### src/rtl/mfp_uart_tx.sv
// mfp_uart_tx - byte-oriented UART transmitter with transmit FIFO.
//
// Bytes arrive over a valid/ready handshake, are buffered in a circular
// FIFO and are sent LSB first as 8N1 frames (8E1 when
// MFP_UART_TX_PARITY_EN is defined) on a registered, idle-high line.
//
// Parameters:
//   CLK_FREQ_HZ  clock frequency in Hz
//   BAUD         line rate in bits/s
//   FIFO_DEPTH   FIFO entries, power of two, >= 2
//
// Ports:
//   clk          system clock
//   reset        synchronous, active-high reset
//   tx_data      byte to transmit
//   tx_valid     tx_data is valid this cycle
//   tx_ready     FIFO can accept a byte
//   tx_busy      frame on the line or FIFO non-empty
//   fifo_count   bytes buffered, excluding the frame in flight
//   UART_TX      serial output, idle high
//
// Build option: MFP_UART_TX_PARITY_EN adds an even-parity bit after bit 7.

module mfp_uart_tx #(
  parameter int CLK_FREQ_HZ = 50_000_000,
  parameter int BAUD        = 115200,
  parameter int FIFO_DEPTH  = 16
) (
  input  logic                          clk,
  input  logic                          reset,
  input  logic [7:0]                    tx_data,
  input  logic                          tx_valid,
  output logic                          tx_ready,
  output logic                          tx_busy,
  output logic [$clog2(FIFO_DEPTH):0]   fifo_count,
  output logic                          UART_TX
);

  // state  | meaning
  // IDLE   | line high, waiting for a buffered byte
  // START  | start bit (low)
  // DATA   | data bits, LSB first
  // PARITY | even parity bit (parity build only)
  // STOP   | stop bit (high); chains straight into START if data waits

  localparam int DIV = (CLK_FREQ_HZ + BAUD / 2) / BAUD;
  localparam int AW  = $clog2(FIFO_DEPTH);
  localparam int CW  = (DIV > 1) ? $clog2(DIV) : 1;

  localparam logic [AW:0]   FULL_CNT  = (AW + 1)'(FIFO_DEPTH);
  localparam logic [CW-1:0] LAST_TICK = CW'(DIV - 1);

  if (DIV < 2) begin : g_div_check
    $error("mfp_uart_tx: clocks per bit must be at least 2");
  end

  if ((FIFO_DEPTH < 2) || ((FIFO_DEPTH & (FIFO_DEPTH - 1)) != 0)) begin : g_depth_check
    $error("mfp_uart_tx: FIFO_DEPTH must be a power of two and at least 2");
  end

`ifdef MFP_UART_TX_PARITY_EN
  typedef enum logic [2:0] {IDLE, START, DATA, PARITY, STOP} state_t;
`else
  typedef enum logic [2:0] {IDLE, START, DATA, STOP} state_t;
`endif

  state_t        state;
  logic [7:0]    shift;
  logic [2:0]    bit_idx;
  logic [CW-1:0] baud_cnt;
`ifdef MFP_UART_TX_PARITY_EN
  logic          parity_bit;
`endif

  logic [7:0]    mem [FIFO_DEPTH];
  logic [AW-1:0] wr_ptr;
  logic [AW-1:0] rd_ptr;
  logic          push;
  logic          pop;
  logic          fifo_nonempty;
  logic          bit_end;

  assign fifo_nonempty = (fifo_count != '0);
  assign bit_end       = (baud_cnt == LAST_TICK);
  assign tx_ready      = (fifo_count != FULL_CNT);
  assign push          = tx_valid && tx_ready;
  // The FSM takes the head either from IDLE or at the last STOP cycle.
  assign pop           = fifo_nonempty &&
                         ((state == IDLE) || ((state == STOP) && bit_end));
  assign tx_busy       = (state != IDLE) || fifo_nonempty;

  always_ff @(posedge clk) begin
    if (push) begin
      mem[wr_ptr] <= tx_data;
    end
  end

  always_ff @(posedge clk) begin
    if (reset) begin
      wr_ptr     <= '0;
      rd_ptr     <= '0;
      fifo_count <= '0;
    end else begin
      if (push) wr_ptr <= wr_ptr + 1'b1;
      if (pop)  rd_ptr <= rd_ptr + 1'b1;
      case ({push, pop})
        2'b10:   fifo_count <= fifo_count + 1'b1;
        2'b01:   fifo_count <= fifo_count - 1'b1;
        default: fifo_count <= fifo_count;
      endcase
    end
  end

  // UART_TX is assigned alongside each transition so the line carries the
  // new bit from the first cycle of the new state.
  always_ff @(posedge clk) begin
    if (reset) begin
      state      <= IDLE;
      shift      <= '0;
      bit_idx    <= '0;
      baud_cnt   <= '0;
      UART_TX    <= 1'b1;
`ifdef MFP_UART_TX_PARITY_EN
      parity_bit <= 1'b0;
`endif
    end else begin
      case (state)
        IDLE: begin
          UART_TX <= 1'b1;
          if (fifo_nonempty) begin
            shift      <= mem[rd_ptr];
`ifdef MFP_UART_TX_PARITY_EN
            parity_bit <= ^mem[rd_ptr];
`endif
            bit_idx    <= '0;
            baud_cnt   <= '0;
            UART_TX    <= 1'b0;
            state      <= START;
          end
        end

        START: begin
          if (bit_end) begin
            baud_cnt <= '0;
            UART_TX  <= shift[0];
            state    <= DATA;
          end else begin
            baud_cnt <= baud_cnt + 1'b1;
          end
        end

        DATA: begin
          if (bit_end) begin
            baud_cnt <= '0;
            shift    <= {1'b0, shift[7:1]};
            bit_idx  <= bit_idx + 1'b1;
            if (bit_idx == 3'd7) begin
`ifdef MFP_UART_TX_PARITY_EN
              UART_TX <= parity_bit;
              state   <= PARITY;
`else
              UART_TX <= 1'b1;
              state   <= STOP;
`endif
            end else begin
              UART_TX <= shift[1];
            end
          end else begin
            baud_cnt <= baud_cnt + 1'b1;
          end
        end

`ifdef MFP_UART_TX_PARITY_EN
        PARITY: begin
          if (bit_end) begin
            baud_cnt <= '0;
            UART_TX  <= 1'b1;
            state    <= STOP;
          end else begin
            baud_cnt <= baud_cnt + 1'b1;
          end
        end
`endif

        STOP: begin
          if (bit_end) begin
            baud_cnt <= '0;
            if (fifo_nonempty) begin
              shift      <= mem[rd_ptr];
`ifdef MFP_UART_TX_PARITY_EN
              parity_bit <= ^mem[rd_ptr];
`endif
              bit_idx    <= '0;
              UART_TX    <= 1'b0;
              state      <= START;
            end else begin
              UART_TX <= 1'b1;
              state   <= IDLE;
            end
          end else begin
            baud_cnt <= baud_cnt + 1'b1;
          end
        end

        default: begin
          UART_TX <= 1'b1;
          state   <= IDLE;
        end
      endcase
    end
  end

endmodule
### config.mk
export PLATFORM = ihp-sg13g2
export DESIGN_NAME = mfp_uart_tx
export DESIGN_NICKNAME = d
export VERILOG_FILES = /design/src/rtl/mfp_uart_tx.sv
export SDC_FILE = /design/constraint.sdc
export NUM_CORES = 1
export LEC_CHECK = 0
export ABC_AREA = 1
export BUFFER_PORTS_ARGS = -buffer_cell sg13g2_buf_1
export CAP_MARGIN = 30
export CORE_ASPECT_RATIO = 1.2
export CORE_MARGIN = 25
export CORE_UTILIZATION = 45
export DETAILED_ROUTE_END_ITERATION = 10
export PLACE_DENSITY = 0.64
export SYNTH_ARGS = -nofsm -noshare
export SYNTH_HDL_FRONTEND = slang
export SYNTH_SLANG_ARGS = --single-unit
### constraint.sdc
create_clock -name clk -period 1.1 [get_ports clk]
set_input_delay 0.165 -clock clk [delete_from_list [all_inputs] [get_ports clk]]
set_output_delay 0.165 -clock clk [all_outputs]
set_load 0.01 [all_outputs]
After elaboration in Yosys (flattened, before gate mapping) --
Memories as Yosys holds them, arrays and structs flattened. A register that Yosys moved wholly into a read port is not among the register bits. Cells that the tools add are included. W data, S select, Z words.
Word-level totals: register bits 37, bits of input ports 11, logic and storage cells 73, output and inout bits 8, memory bits (writable) 128, memories 1
Operators by class: multiplexer cells 29, $add $sub $neg 6, eq/ne operators 13, reductions and logical operators 16
Memory list:
- mem | words 16, width 8, rd ports 1, clocked after memory_dff 1, wr ports 1, RTL line 75 | logic [7:0] mem [FIFO_DEPTH];
Operators by type and width (count):
- $mux W3 | 8
- $mux W8 | 3
- $pmux W8 S3 | 1
- $mux W9 | 2
- $pmux W9 S2 | 1
- $pmux W3 S4 | 1
- $ne A2 B2 Y1 const B | 5
- $pmux W5 S2 | 1
- $add A9 B1 Y9 const B | 1
- $eq A9 B9 Y1 const B | 1
- $pmux W3 S3 | 1
- $add A4 B1 Y4 const B | 2
- $mux W1 | 8
- $mux W4 | 2
- $eq A3 B2 Y1 const B | 2
- $reduce_and A3 Y1 | 2
- $reduce_bool A3 Y1 | 2
- $add A5 B1 Y5 const B | 1
- $ne A5 B5 Y1 const B | 1
- $reduce_and A5 Y1 | 1
- $reduce_bool A5 Y1 | 1
- $sub A5 B1 Y5 const B | 1
- $pmux W1 S4 | 1
- $reduce_bool A2 Y1 | 2
- other kinds (10) | 13

Depth between registers and ports, before layout --
Gate-level depths: netlist of run 1.
depth in word-level cells 6, depth in mapped cells 15

Worst setup path after synthesis of run 1 --
Ideal clock, no wire load.
kind register to register, start reg fifo_count[0], end reg fifo_count[4], setup time 0.120 ns, required time 0.980 ns, cell stages (with the launch flop) 11, slack -0.167 ns, arrival time 1.147 ns, buffers on the path 1, cells stage by stage dfrbpq_1 nor2_2 nand3_1 nand2_2 nand3_1 buf_4 nand2_2 a21oi_2 nand2b_2 a21oi_1 nor2_2
On the way: longest elaborated chain between the ends 4, elaborated cells on any way between the ends 10, classes of those cells 2 x add/sub; 3 x eq/ne; 1 x mux; 4 x reduce/logical
RTL lines:
- start, declared | RTL line 35 | output logic [$clog2(FIFO_DEPTH):0] fifo_count,
- start signal, assigned | RTL line 107 | 2'b10: fifo_count <= fifo_count + 1'b1;
- start signal, assigned | RTL line 108 | 2'b01: fifo_count <= fifo_count - 1'b1;
- start signal, assigned | RTL line 109 | default: fifo_count <= fifo_count;
- $ne A5 B5 Y1 (*) | RTL line 85 | assign tx_ready = (fifo_count != FULL_CNT);
- net tx_ready | RTL line 33 | output logic tx_ready,
- $logic_and A1 B1 Y1 (*) | RTL line 86 | assign push = tx_valid && tx_ready;
- $eq A2 B1 Y1 / $eq A2 B2 Y1 (equally long branches) | RTL line 106 | case ({push, pop})
- $pmux W5 S2 / $reduce_bool A2 Y1 (equally long branches)
The timed path passes the listed nets; every way through them passes the cells marked *. A chain may end at the register's enable or synchronous reset.

Final worst setup path of run 1 --
start reg fifo_count[1], end out tx_busy
On the way: longest elaborated chain between the ends 2
RTL lines:
- $reduce_bool A5 Y1 | RTL line 83 | assign fifo_nonempty = (fifo_count != '0);
- $logic_or A1 B1 Y1 | RTL line 90 | assign tx_busy = (state != IDLE) || fifo_nonempty;
- end, declared | RTL line 34 | output logic tx_busy,
Every way passes these cells.

==> results of run 1 <==
-- stage by stage --
| step | cells | worst slack (ps) | instance area (µm²) | TNS, ps | hold slack (ps) |
|---|---|---|---|---|---|
| 2_1_floorplan | 1140 | -118 | 16300 | -1640 | 257 |
| 3_3_place_gp | 1271 | -138 | 17600 | -2890 | 270 |
| 3_5_place_dp | 1272 | -200 | 17600 | -5370 | 280 |
| 4_1_cts | 1358 | -250 | 20300 | -10110 | 4.32 |
| 5_1_grt | 1382 | -309 | 21500 | -31430 | 16.2 |
| 6_report | 1382 | -208 | 21500 | -19420 | 19.0 |
-- power breakdown --
group          switching (mW)  total (mW)  internal, mW
clock                    2.04        6.37          4.33
combinational            3.09        5.77          2.68
sequential              0.331        9.97          9.63
-- placed cells by master, fill, tap and decap left out, drive strengths merged --
cell type / instances
buf: 293
o21ai: 190
tiehi: 168
dfrbpq: 168
nand2: 157
inv: 112
a21oi: 98
nand3: 72
nor2: 61
nand2b: 20
nor3: 19
nor2b: 5
xnor2: 4
dlygate4sd3: 3
and3: 3
a221oi: 2
nor4: 2
nand3b: 1
xor2: 1
a22oi: 1
nand4: 1
a21o: 1
-- worst min path at each step --
| stage | end |
|---|---|
| after global routing | mem[12][7]$_DFFE_PP_ |
| final | mem[7][5]$_DFFE_PP_ |
| after global placement | flop |
| after floorplan | flop |
| after CTS | mem[7][5]$_DFFE_PP_ |
| after detailed placement | mem[10][0]$_DFFE_PP_ |
-- critical path, delay by kind of cell, from the launching register on --
kind | cells | cell delay (ps)
buffers and inverters | 5 | 320
flip-flops | 1 | 180
AND/OR/NAND/NOR | 4 | 260
-- state kept, by name (all words and copies together) (netlist names), named ones only --
signal      cells
mem           128
baud_cnt        9
shift           8
fifo_count      5
rd_ptr          4
wr_ptr          4
bit_idx         3
state           2
UART_TX         1
-- routing by layer --
layer / global-route usage (%) / vias to the layer above / routed length, µm
Metal1: - / 4008 / -
Metal2: 19.7 / 3349 / 18000
Metal3: 11.1 / 168 / 12600
Metal4: 0.269 / 0 / 1080
Metal5: 0 / - / 0
-- cell usage after synthesis --
cell / count / area [µm²]
o21ai_1: 190 / 1720
dfrbpq_1: 168 / 8230
nand2_1: 141 / 1020
inv_1: 97 / 528
a21oi_1: 96 / 871
nand3_1: 72 / 653
nor2_1: 51 / 370
buf_1: 41 / 298
nand2b_1: 19 / 172
nand2_2: 16 / 174
nor3_1: 16 / 145
buf_2: 12 / 109
nor2_2: 10 / 109
buf_8: 7 / 165
inv_2: 6 / 43.5
nor2b_1: 5 / 45.4
xnor2_1: 4 / 58.1
and3_1: 3 / 38.1
nor3_2: 3 / 49.0
a21oi_2: 2 / 29.0
a221oi_1: 2 / 29.0
buf_4: 2 / 29.0
nor4_1: 2 / 21.8
a21o_1: 1 / 12.7
a22oi_1: 1 / 10.8
inv_4: 1 / 10.9
nand2b_2: 1 / 14.5
nand3b_1: 1 / 12.7
nand4_1: 1 / 10.9
tiehi: 1 / 7.26
xor2_1: 1 / 14.5
-- area by class of cell --
cell class / count / area (µm²)
clock buffers: 49 / 1500
clock inverters: 8 / 43.5
fillers: 1589 / 11100
inverters: 104 / 613
multi-input cells: 638 / 6320
flip-flops and latches: 168 / 8250
tie cells: 168 / 1220
repair buffers: 247 / 3600
-- logic make-up after synthesis --
| family | share of synthesized area (%) |
|---|---|
| simple gates | 18.9 |
| flops | 54.8 |
| compound gates | 17.8 |
| xor+xnor | 0.484 |
| buf+inv | 7.88 |
| other cells | 0.0484 |
-- repair_timing --
item / in CTS / in global routing
endpoints found under the setup margin: 122 / 167
setup buffers: 32 / 37
hold endpoints to repair: 5 / 0
cloned: 0 / 0
pin swaps: 42 / 55
gates resized for setup: 154 / 157
hold buffers: 3 / 0
==> out/qor.yml, run 1 <==
status: "finished with violations"
violations: "max-fanout violations, negative setup slack"
cpMostUsedCell: "nor2_2"
die_h_um: 250
post-route-util_pct: 66.0
cts_tree: "built"
syn_avg_cell_area_um2: 15.4
post_synth_num_cell_types: 31
total_power_mw: 22.1
endpoint: "tx_busy"
cts-htree-levels: 5
via_count: 7525
crit_start: "fifo_count[1]$_SDFFE_PP0P_"
gr-usage-all-layers_pct: 7.52
syn_area_mm2: 0.0150
cellPowerDensity_mw_per_mm2: 1030
max_freq_mhz: 765
drive_gt1_share_pct: 28.7
r2r_start: "fifo_count[1]$_SDFFE_PP0P_"
core-area_mm2: 0.0326
relSlewSlack_pct: 90.1
syn-instance-count: 973
cts.sinks: 168
ant_nets: 0
ys_warn_count: 1
grt_pass1_vias: 7507
synth-seq-area-share_pct: 54.8
worstHoldPathType: "in2reg"
max_cap_violations: 0
max_slew.worst_pin.slew_ps: 247
grt_antenna_before_repair: 0
num_tap_cells: 0
cts_root_buffer: "buf_8"
cts.path.max_buffers: 3
r2r_setup_slack_ps: -190
start_util_pct: 46.0
hold_viol: 0
drt-wirelength-per-cell_um: 22.9
min_from: "tx_data[5]"
viasPerCell: 5.45
n_antenna_cell: 0
ys_ff_latch: 168
r2r-end: "mem[3][6]$_DFFE_PP_"
clock_latency_ps: 380
cpPeakStageDelay_ps: 180
leakagePower_nw: 869
skew_ps: 8.15
slew_violations: 0
crit_slowest_cell: "dfrbpq_2"
row_count: 52
required_ps: 940
area_delta_synth_final_pct: 43.5
drv_fanout: 1
grt_remaining_overflow: 0
drt-total-wl_um: 31700
cts_made_buffers: 49
rsz0062_at_grt: "true"
drcViolationCount: 0
min_path_cells: 3
crit_type: "reg2out"
place.gp.congestion: 0.468
dieArea_mm2: 0.0542
fin_ws_ps: -208
nets: 1387
first_iter_violations: 353
start_kind: "flop"
grt_pass1_wl_um: 47900
place.detailed.hpwl_um: 21700
crit_fanout: 2
min_period_ps: 1310
worstPathCellList: "nor2_2 > nand2_2 > nor2_2 > buf_2 > inv_2 > buf_1 > nor2_2 > inv_2 > buf_8"
endpoint_kind: "primary output"
io_buffers: 18
ir_worst_vdd_uv: 42300
path_clk_slew_ps: 30
die_w_um: 217
pin_count: 19
setup_violations: 165
worstPathArrival_ps: 1140
grt_max_degree: 17
reg2reg_depth: 12
post-route-period-util_pct: 119
drtPass1Iterations: 5
Power figures use the tool's default switching activity.
==> inputs of run 2 (changes only) <==
--- a/config.mk
+++ b/config.mk
@@ -8,11 +8,13 @@
 export ABC_AREA = 1
 export BUFFER_PORTS_ARGS = -buffer_cell sg13g2_buf_1
 export CAP_MARGIN = 30
+export CELL_PAD_IN_SITES_DETAIL_PLACEMENT = 1
+export CELL_PAD_IN_SITES_GLOBAL_PLACEMENT = 1
 export CORE_ASPECT_RATIO = 1.2
 export CORE_MARGIN = 25
 export CORE_UTILIZATION = 45
 export DETAILED_ROUTE_END_ITERATION = 10
-export PLACE_DENSITY = 0.64
+export PLACE_DENSITY = 0.77
 export SYNTH_ARGS = -nofsm -noshare
 export SYNTH_HDL_FRONTEND = slang
 export SYNTH_SLANG_ARGS = --single-unit
==> out/qor.yml, run 2 (synthesis gave the netlist of run 1 again) <==
skew_ps: 9.38  # was 8.15 ps
max_freq_mhz: 718  # was 765 MHz
final_cells: 1399  # was 1382
first_iter_violations: 563  # was 353
layout_common_cells: "o21ai_1, tiehi, dfrbpq_1"  # unchanged
switching_share_pct: 25.7  # was 24.7%
hold_viol: 0  # unchanged
total_power_mw: 22.7  # was 22.1 mW
start_util_pct: 46.0  # unchanged
pwr-share-comb_pct: 27.3  # was 26.1%
min_from: "tx_data[1]"  # was tx_data[5]
core-area_mm2: 0.0326  # unchanged
grt_pass1_vias: 8116  # was 7507
n_antenna_cell: 0  # unchanged
place_area_mm2: 0.0179  # was 0.0176 mm²
seq_power_share_pct: 44.1  # was 45.1%
ant_nets: 0  # unchanged
layout_commonest_cell: "o21ai_1"  # unchanged
min_period_ps: 1390  # was 1310 ps
reg.largest.list: "mem (128), baud_cnt (9), shift (8)"  # unchanged
drv_fanout: 1  # unchanged
cts_made_buffers: 49  # unchanged
ir_worst_vdd_uv: 13500  # was 42300 µV
switchingPower_mw: 5.82  # was 5.46 mW
gr-usage-all-layers_pct: 9.12  # was 7.52%
internal_power_mw: 16.8  # was 16.6 mW
grt_max_degree: 17  # unchanged
dieArea_mm2: 0.0542  # unchanged
reg2reg_depth: 13  # was 12
dp_cells: 1276  # was 1272
r2r_setup_slack_ps: -290  # was -190 ps
dp_slack_ps: -189  # was -200 ps
max_cap_violations: 0  # unchanged
start_kind: "flop"  # unchanged
cts_tree: "built"  # unchanged
leakagePower_nw: 713  # was 869 nW
r2r_start: "fifo_count[2]$_SDFFE_PP0P_"  # was fifo_count[1]$_SDFFE_PP0P_
drt-total-wl_um: 39500  # was 31700 µm
rsz0062_at_grt: "true"  # unchanged
place.detailed.hpwl_um: 24800  # was 21700 µm
area_delta_synth_final_pct: 42.5  # was 43.5%
grt_pass1_wl_um: 57000  # was 47900 µm
via_count: 8028  # was 7525
die_w_um: 217  # unchanged
crit_type: "reg2reg"  # was reg2out
grt_antenna_before_repair: 0  # unchanged
fin_area_mm2: 0.0214  # was 0.0215 mm²
slew_violations: 0  # unchanged
worstPathArrival_ps: 1630  # was 1140 ps
place.gp.congestion: 0.466  # was 0.468
tns_ps: -29760  # was -19420 ps
cts-htree-levels: 5  # unchanged
num_tap_cells: 0  # unchanged
p_clk_share_pct: 28.5  # was 28.8%
violations: "max-fanout violations, negative setup slack"  # unchanged
drcViolationCount: 0  # unchanged
io_buffers: 18  # unchanged
largest_reg_flops: 128  # unchanged
status: "finished with violations"  # unchanged
worstHoldPathType: "in2reg"  # unchanged
cellPowerDensity_mw_per_mm2: 1060  # was 1030 mW/mm²
viasPerCell: 5.74  # was 5.45
max_slew.worst_pin.slew_ps: 277  # was 247 ps
r2r-end: "mem[12][5]$_DFFE_PP_"  # was mem[3][6]$_DFFE_PP_
hold_end: "mem[5][1]$_DFFE_PP_"  # was mem[7][5]$_DFFE_PP_
required_ps: 1330  # was 940 ps
drtPass1Iterations: 4  # was 5
regMostFlops: "mem"  # unchanged
drive_gt1_share_pct: 26.2  # was 28.7%
pin_count: 19  # unchanged
cts_root_buffer: "buf_8"  # unchanged
endpoint_kind: "flop"  # was primary output
relSlewSlack_pct: 89.0  # was 90.1%
fin_ws_ps: -293  # was -208 ps
clock_latency_ps: 380  # about the same
setup_violations: 168  # was 165
post-route-period-util_pct: 127  # was 119%
grt_remaining_overflow: 0  # unchanged
cts.sinks: 168  # unchanged
min_path_cells: 3  # unchanged
cts.path.max_buffers: 3  # unchanged
path_clk_slew_ps: 30  # about the same
die_h_um: 250  # unchanged
nets: 1404  # was 1387
row_count: 52  # unchanged
drt-wirelength-per-cell_um: 28.2  # was 22.9 µm
crit_fanout: 5  # was 2
[run 2: power by group through the flow]
stage | Clock (mW) | Sequential (mW) | Combinational, mW
5_1_grt | 6.79 | 10.1 | 6.77
3_5_place_dp | 0 | 10.0 | 4.59
4_1_cts | 6.46 | 9.97 | 5.34
2_1_floorplan | 0 | 9.95 | 2.60
3_3_place_gp | 0 | 9.97 | 4.44
6_report | 6.47 | 9.99 | 6.20
[run 2: how the worst max path moves through the flow]
stage	slack, ps	cells past startpoint	end	from
2_1_floorplan	-120	11	fifo_count[4]$_SDFFE_PP0P_	fifo_count[0]$_SDFFE_PP0P_
3_3_place_gp	-160	9	shift[7]$_SDFFE_PP0P_	flop
3_5_place_dp	-190	15	fifo_count[3]$_SDFFE_PP0P_	baud_cnt[1]$_SDFFE_PP0P_
4_1_cts	-260	9	tx_busy	fifo_count[0]$_SDFFE_PP0P_
5_1_grt	-380	9	tx_busy	fifo_count[2]$_SDFFE_PP0P_
6_report	-290	13	mem[12][5]$_DFFE_PP_	fifo_count[2]$_SDFFE_PP0P_
[run 2: worst max-delay path, cell delays in order, from the launching register on]
cell and delay (ps):
dfrbpq_2 200, nor2_2 40, buf_1 70, nand3_1 60, nand2_2 80, buf_4 90
inv_4 40, buf_2 80, nand2_2 80, nor2_2 140, buf_2 140, buf_1 80
nand2_1 60, o21ai_1 70
[run 2: routing by layer]
layer | vias up | global-route usage [%] | routed length [µm]
Metal4 | 3 | 0.424 | 1550
Metal3 | 216 | 12.2 | 14300
Metal5 | - | 0 | 47
Metal1 | 4041 | - | -
Metal2 | 3768 | 25.5 | 23500
[run 2: cell type report]
| type | count | area (µm²) |
|---|---|---|
| clock buffer | 49 | 1500 |
| clock inverter | 8 | 43.5 |
| fill | 2106 | 11300 |
| inverter | 104 | 621 |
| multi-input combinational | 638 | 6130 |
| sequential | 168 | 8250 |
| tie | 168 | 1220 |
| timing repair buffer | 264 | 3610 |
[run 2: timing repair]
action	in CTS	in global routing
pin swaps	38	38
endpoints found under the hold margin	2	1
setup buffers	38	39
gates cloned	0	0
gates resized for setup	135	116
endpoints found under the setup margin	142	169
hold buffers	2	1
[run 2: through the flow]
step / utilization [%] / hold slack, ps
floorplan: - / 257
global placement: 54.7 / 269
detailed placement: 54.7 / 279
CTS: 62.8 / 0.296
global route: 65.5 / 33.0
finish: 65.5 / 42.0
==> inputs of run 3 (changes only) <==
--- a/config.mk
+++ b/config.mk
@@ -11,7 +11,6 @@
 export CELL_PAD_IN_SITES_DETAIL_PLACEMENT = 1
 export CELL_PAD_IN_SITES_GLOBAL_PLACEMENT = 1
 export CORE_ASPECT_RATIO = 1.2
-export CORE_MARGIN = 25
 export CORE_UTILIZATION = 45
 export DETAILED_ROUTE_END_ITERATION = 10
 export PLACE_DENSITY = 0.77
==> out/qor.yml, run 3 (synthesis gave the netlist of run 1 again) <==
holdWs_ps: 50.2  # was 42.0 ps
max_cap_violations: 0  # unchanged
drtPass1Iterations: 5  # was 4
num_tap_cells: 0  # unchanged
cts.path.max_buffers: 3  # unchanged
dieArea_mm2: 0.0474  # was 0.0542 mm²
crit_slowest_cell: "dfrbpq_1"  # was dfrbpq_2
cpPeakStageDelay_ps: 220  # was 200 ps
slew_violations: 0  # unchanged
viasPerCell: 6.01  # was 5.74
internal_power_mw: 16.8  # about the same
critical_path.top_delay_family: "compound AO/OA/AOI/OAI gates"  # was buffers and inverters
place.detailed.hpwl_um: 24800  # about the same
violations: "max-fanout violations, negative setup slack"  # unchanged
required_ps: 1300  # was 1330 ps
clock_latency_ps: 380  # about the same
n_fill_cell: 2096  # was 2106
wl_metal3_um: 15300  # was 14300 µm
endpoint_kind: "flop"  # unchanged
cpMostUsedCell: "o21ai_1"
start_kind: "flop"  # unchanged
path_clk_slew_ps: 30  # about the same
rsz0062_at_grt: "true"  # unchanged
status: "finished with violations"  # unchanged
grt_pass1_vias: 8254  # was 8116
largest_reg_flops: 128  # unchanged
dp_slack_ps: -271  # was -189 ps
crit_type: "reg2reg"  # unchanged
skew_ps: 13.0  # was 9.38 ps
crit_fanout: 6  # was 5
worstHoldPathType: "in2reg"  # unchanged
grt_pass1_wl_um: 56900  # was 57000 µm
grt_antenna_before_repair: 0  # unchanged
grt_remaining_overflow: 0  # unchanged
switchingPower_mw: 6.09  # was 5.82 mW
regMostFlops: "mem"  # unchanged
start_util_pct: 46.0  # unchanged
post-route-util_pct: 66.8  # was 65.5%
wl_metal2_um: 24900  # was 23500 µm
fin_area_mm2: 0.0218  # was 0.0214 mm²
worstPathArrival_ps: 1680  # was 1630 ps
ir_worst_vdd_uv: 27900  # was 13500 µV
drt-total-wl_um: 42600  # was 39500 µm
drive_gt1_share_pct: 27.9  # was 26.2%
cellPowerDensity_mw_per_mm2: 1050  # was 1060 mW/mm²
place_area_mm2: 0.0180  # was 0.0179 mm²
drv_fanout: 1  # unchanged
post-route-period-util_pct: 135  # was 127%
max_freq_mhz: 675  # was 718 MHz
setup_violations: 168  # unchanged
final_cells: 1399  # unchanged
core-area_mm2: 0.0326  # unchanged
cts_root_buffer: "buf_8"  # unchanged
pwr-share-comb_pct: 27.6  # was 27.3%
place.gp.congestion: 0.486  # was 0.466
area_delta_synth_final_pct: 45.2  # was 42.5%
drcViolationCount: 0  # unchanged
r2r_setup_slack_ps: -380  # was -290 ps
drt-wirelength-per-cell_um: 30.4  # was 28.2 µm
total_power_mw: 22.8  # was 22.7 mW
die_w_um: 202  # was 217 µm
worstPathCellList: "inv_2 > buf_2 > a21oi_2 > o21ai_1 > o21ai_1 > o21ai_1 > o21ai_1 > nor2_1 > nor4_1"  # was nor2_2 > buf_1 > nand3_1 > nand2_2 > buf_4 > inv_4 > buf_2 > nand2_2 > nor2_2 > buf_2 > buf_1 > nand2_1 > o21ai_1
relSlewSlack_pct: 89.3  # was 89.0%
dp_cells: 1290  # was 1276
route.metal4.wl_um: 2420  # was 1550 µm
p_clk_share_pct: 28.6  # was 28.5%
seq_power_share_pct: 43.8  # was 44.1%
ant_nets: 0  # unchanged
cts_tree: "built"  # unchanged
leakagePower_nw: 693  # was 713 nW
n_antenna_cell: 0  # unchanged
min_period_ps: 1480  # was 1390 ps
cts.sinks: 168  # unchanged
tns_ps: -33490  # was -29760 ps
fin_ws_ps: -382  # was -293 ps
cts_made_buffers: 49  # unchanged
die_h_um: 235  # was 250 µm
grt_max_degree: 17  # unchanged
nets: 1404  # unchanged
gr-usage-all-layers_pct: 10.4  # was 9.12%
pin_count: 19  # unchanged
cts-htree-levels: 5  # unchanged
switching_share_pct: 26.7  # was 25.7%
hold_viol: 0  # unchanged
io_buffers: 18  # unchanged
first_iter_violations: 649  # was 563
layout_commonest_cell: "o21ai_1"  # unchanged
reg.largest.list: "mem (128), baud_cnt (9), shift (8)"  # unchanged
cp.buffers_inverters: 2  # was 6
via_count: 8402  # was 8028
row_count: 52  # unchanged
layout_common_cells: "o21ai_1, tiehi, dfrbpq_1"  # unchanged
max_slew.worst_pin.slew_ps: 268  # was 277 ps
==> run 3: final timing paths <==
kind / from / endpoint / depth (start not counted)
worst min-delay path: tx_data[2] / mem[13][2]$_DFFE_PP_ / 3
worst max register to register: flop / shift[6]$_SDFFE_PP0P_ / 9
worst min register to register: mem[11][2]$_DFFE_PP_ / mem[11][2]$_DFFE_PP_ / 2
worst max-delay path: flop / shift[6]$_SDFFE_PP0P_ / 9
==> run 3: final cells by class <==
| type | count | area (µm²) | share of cell area [%] |
|---|---|---|---|
| Multi-Input combinational cell | 638 | 6200 | 28.4 |
| Timing Repair Buffer | 264 | 3980 | 18.3 |
| Clock inverter | 8 | 43.5 | 0.200 |
| Sequential cell | 168 | 8250 | 37.8 |
| Tie cell | 168 | 1220 | 5.59 |
| Inverter | 104 | 608 | 2.79 |
| Clock buffer | 49 | 1500 | 6.90 |
==> run 3: power groups by stage <==
stage	sequential, mW	combinational, mW	clock (mW)
floorplan	9.95	2.60	0
global placement	9.98	4.32	0
finish	10.0	6.31	6.53
global route	10.1	6.80	6.81
CTS	9.98	5.25	6.45
detailed placement	10.0	4.44	0
==> run 3: worst register-to-register path: cells and delay by family, from the launching register on <==
kind	cells	stage delay, ps
buffers and inverters	2	230
flip-flops	1	220
AO/OA/AOI/OAI	5	530
AND/OR/NAND/NOR	2	330
==> run 3: repair_timing <==
action                                  CTS  global route
endpoints found under the hold margin     4             4
setup buffers                            35            34
gates resized for setup                 176           113
hold buffers                              3             1
pin swaps                                33            53
endpoints found under the setup margin  151           169
==> run 3: routing by layer <==
layer   share of wire [%]  track usage, %
Metal2                 58            29.0
Metal3                 36            14.4
Metal4                5.7           0.142
Metal5              0.016               0
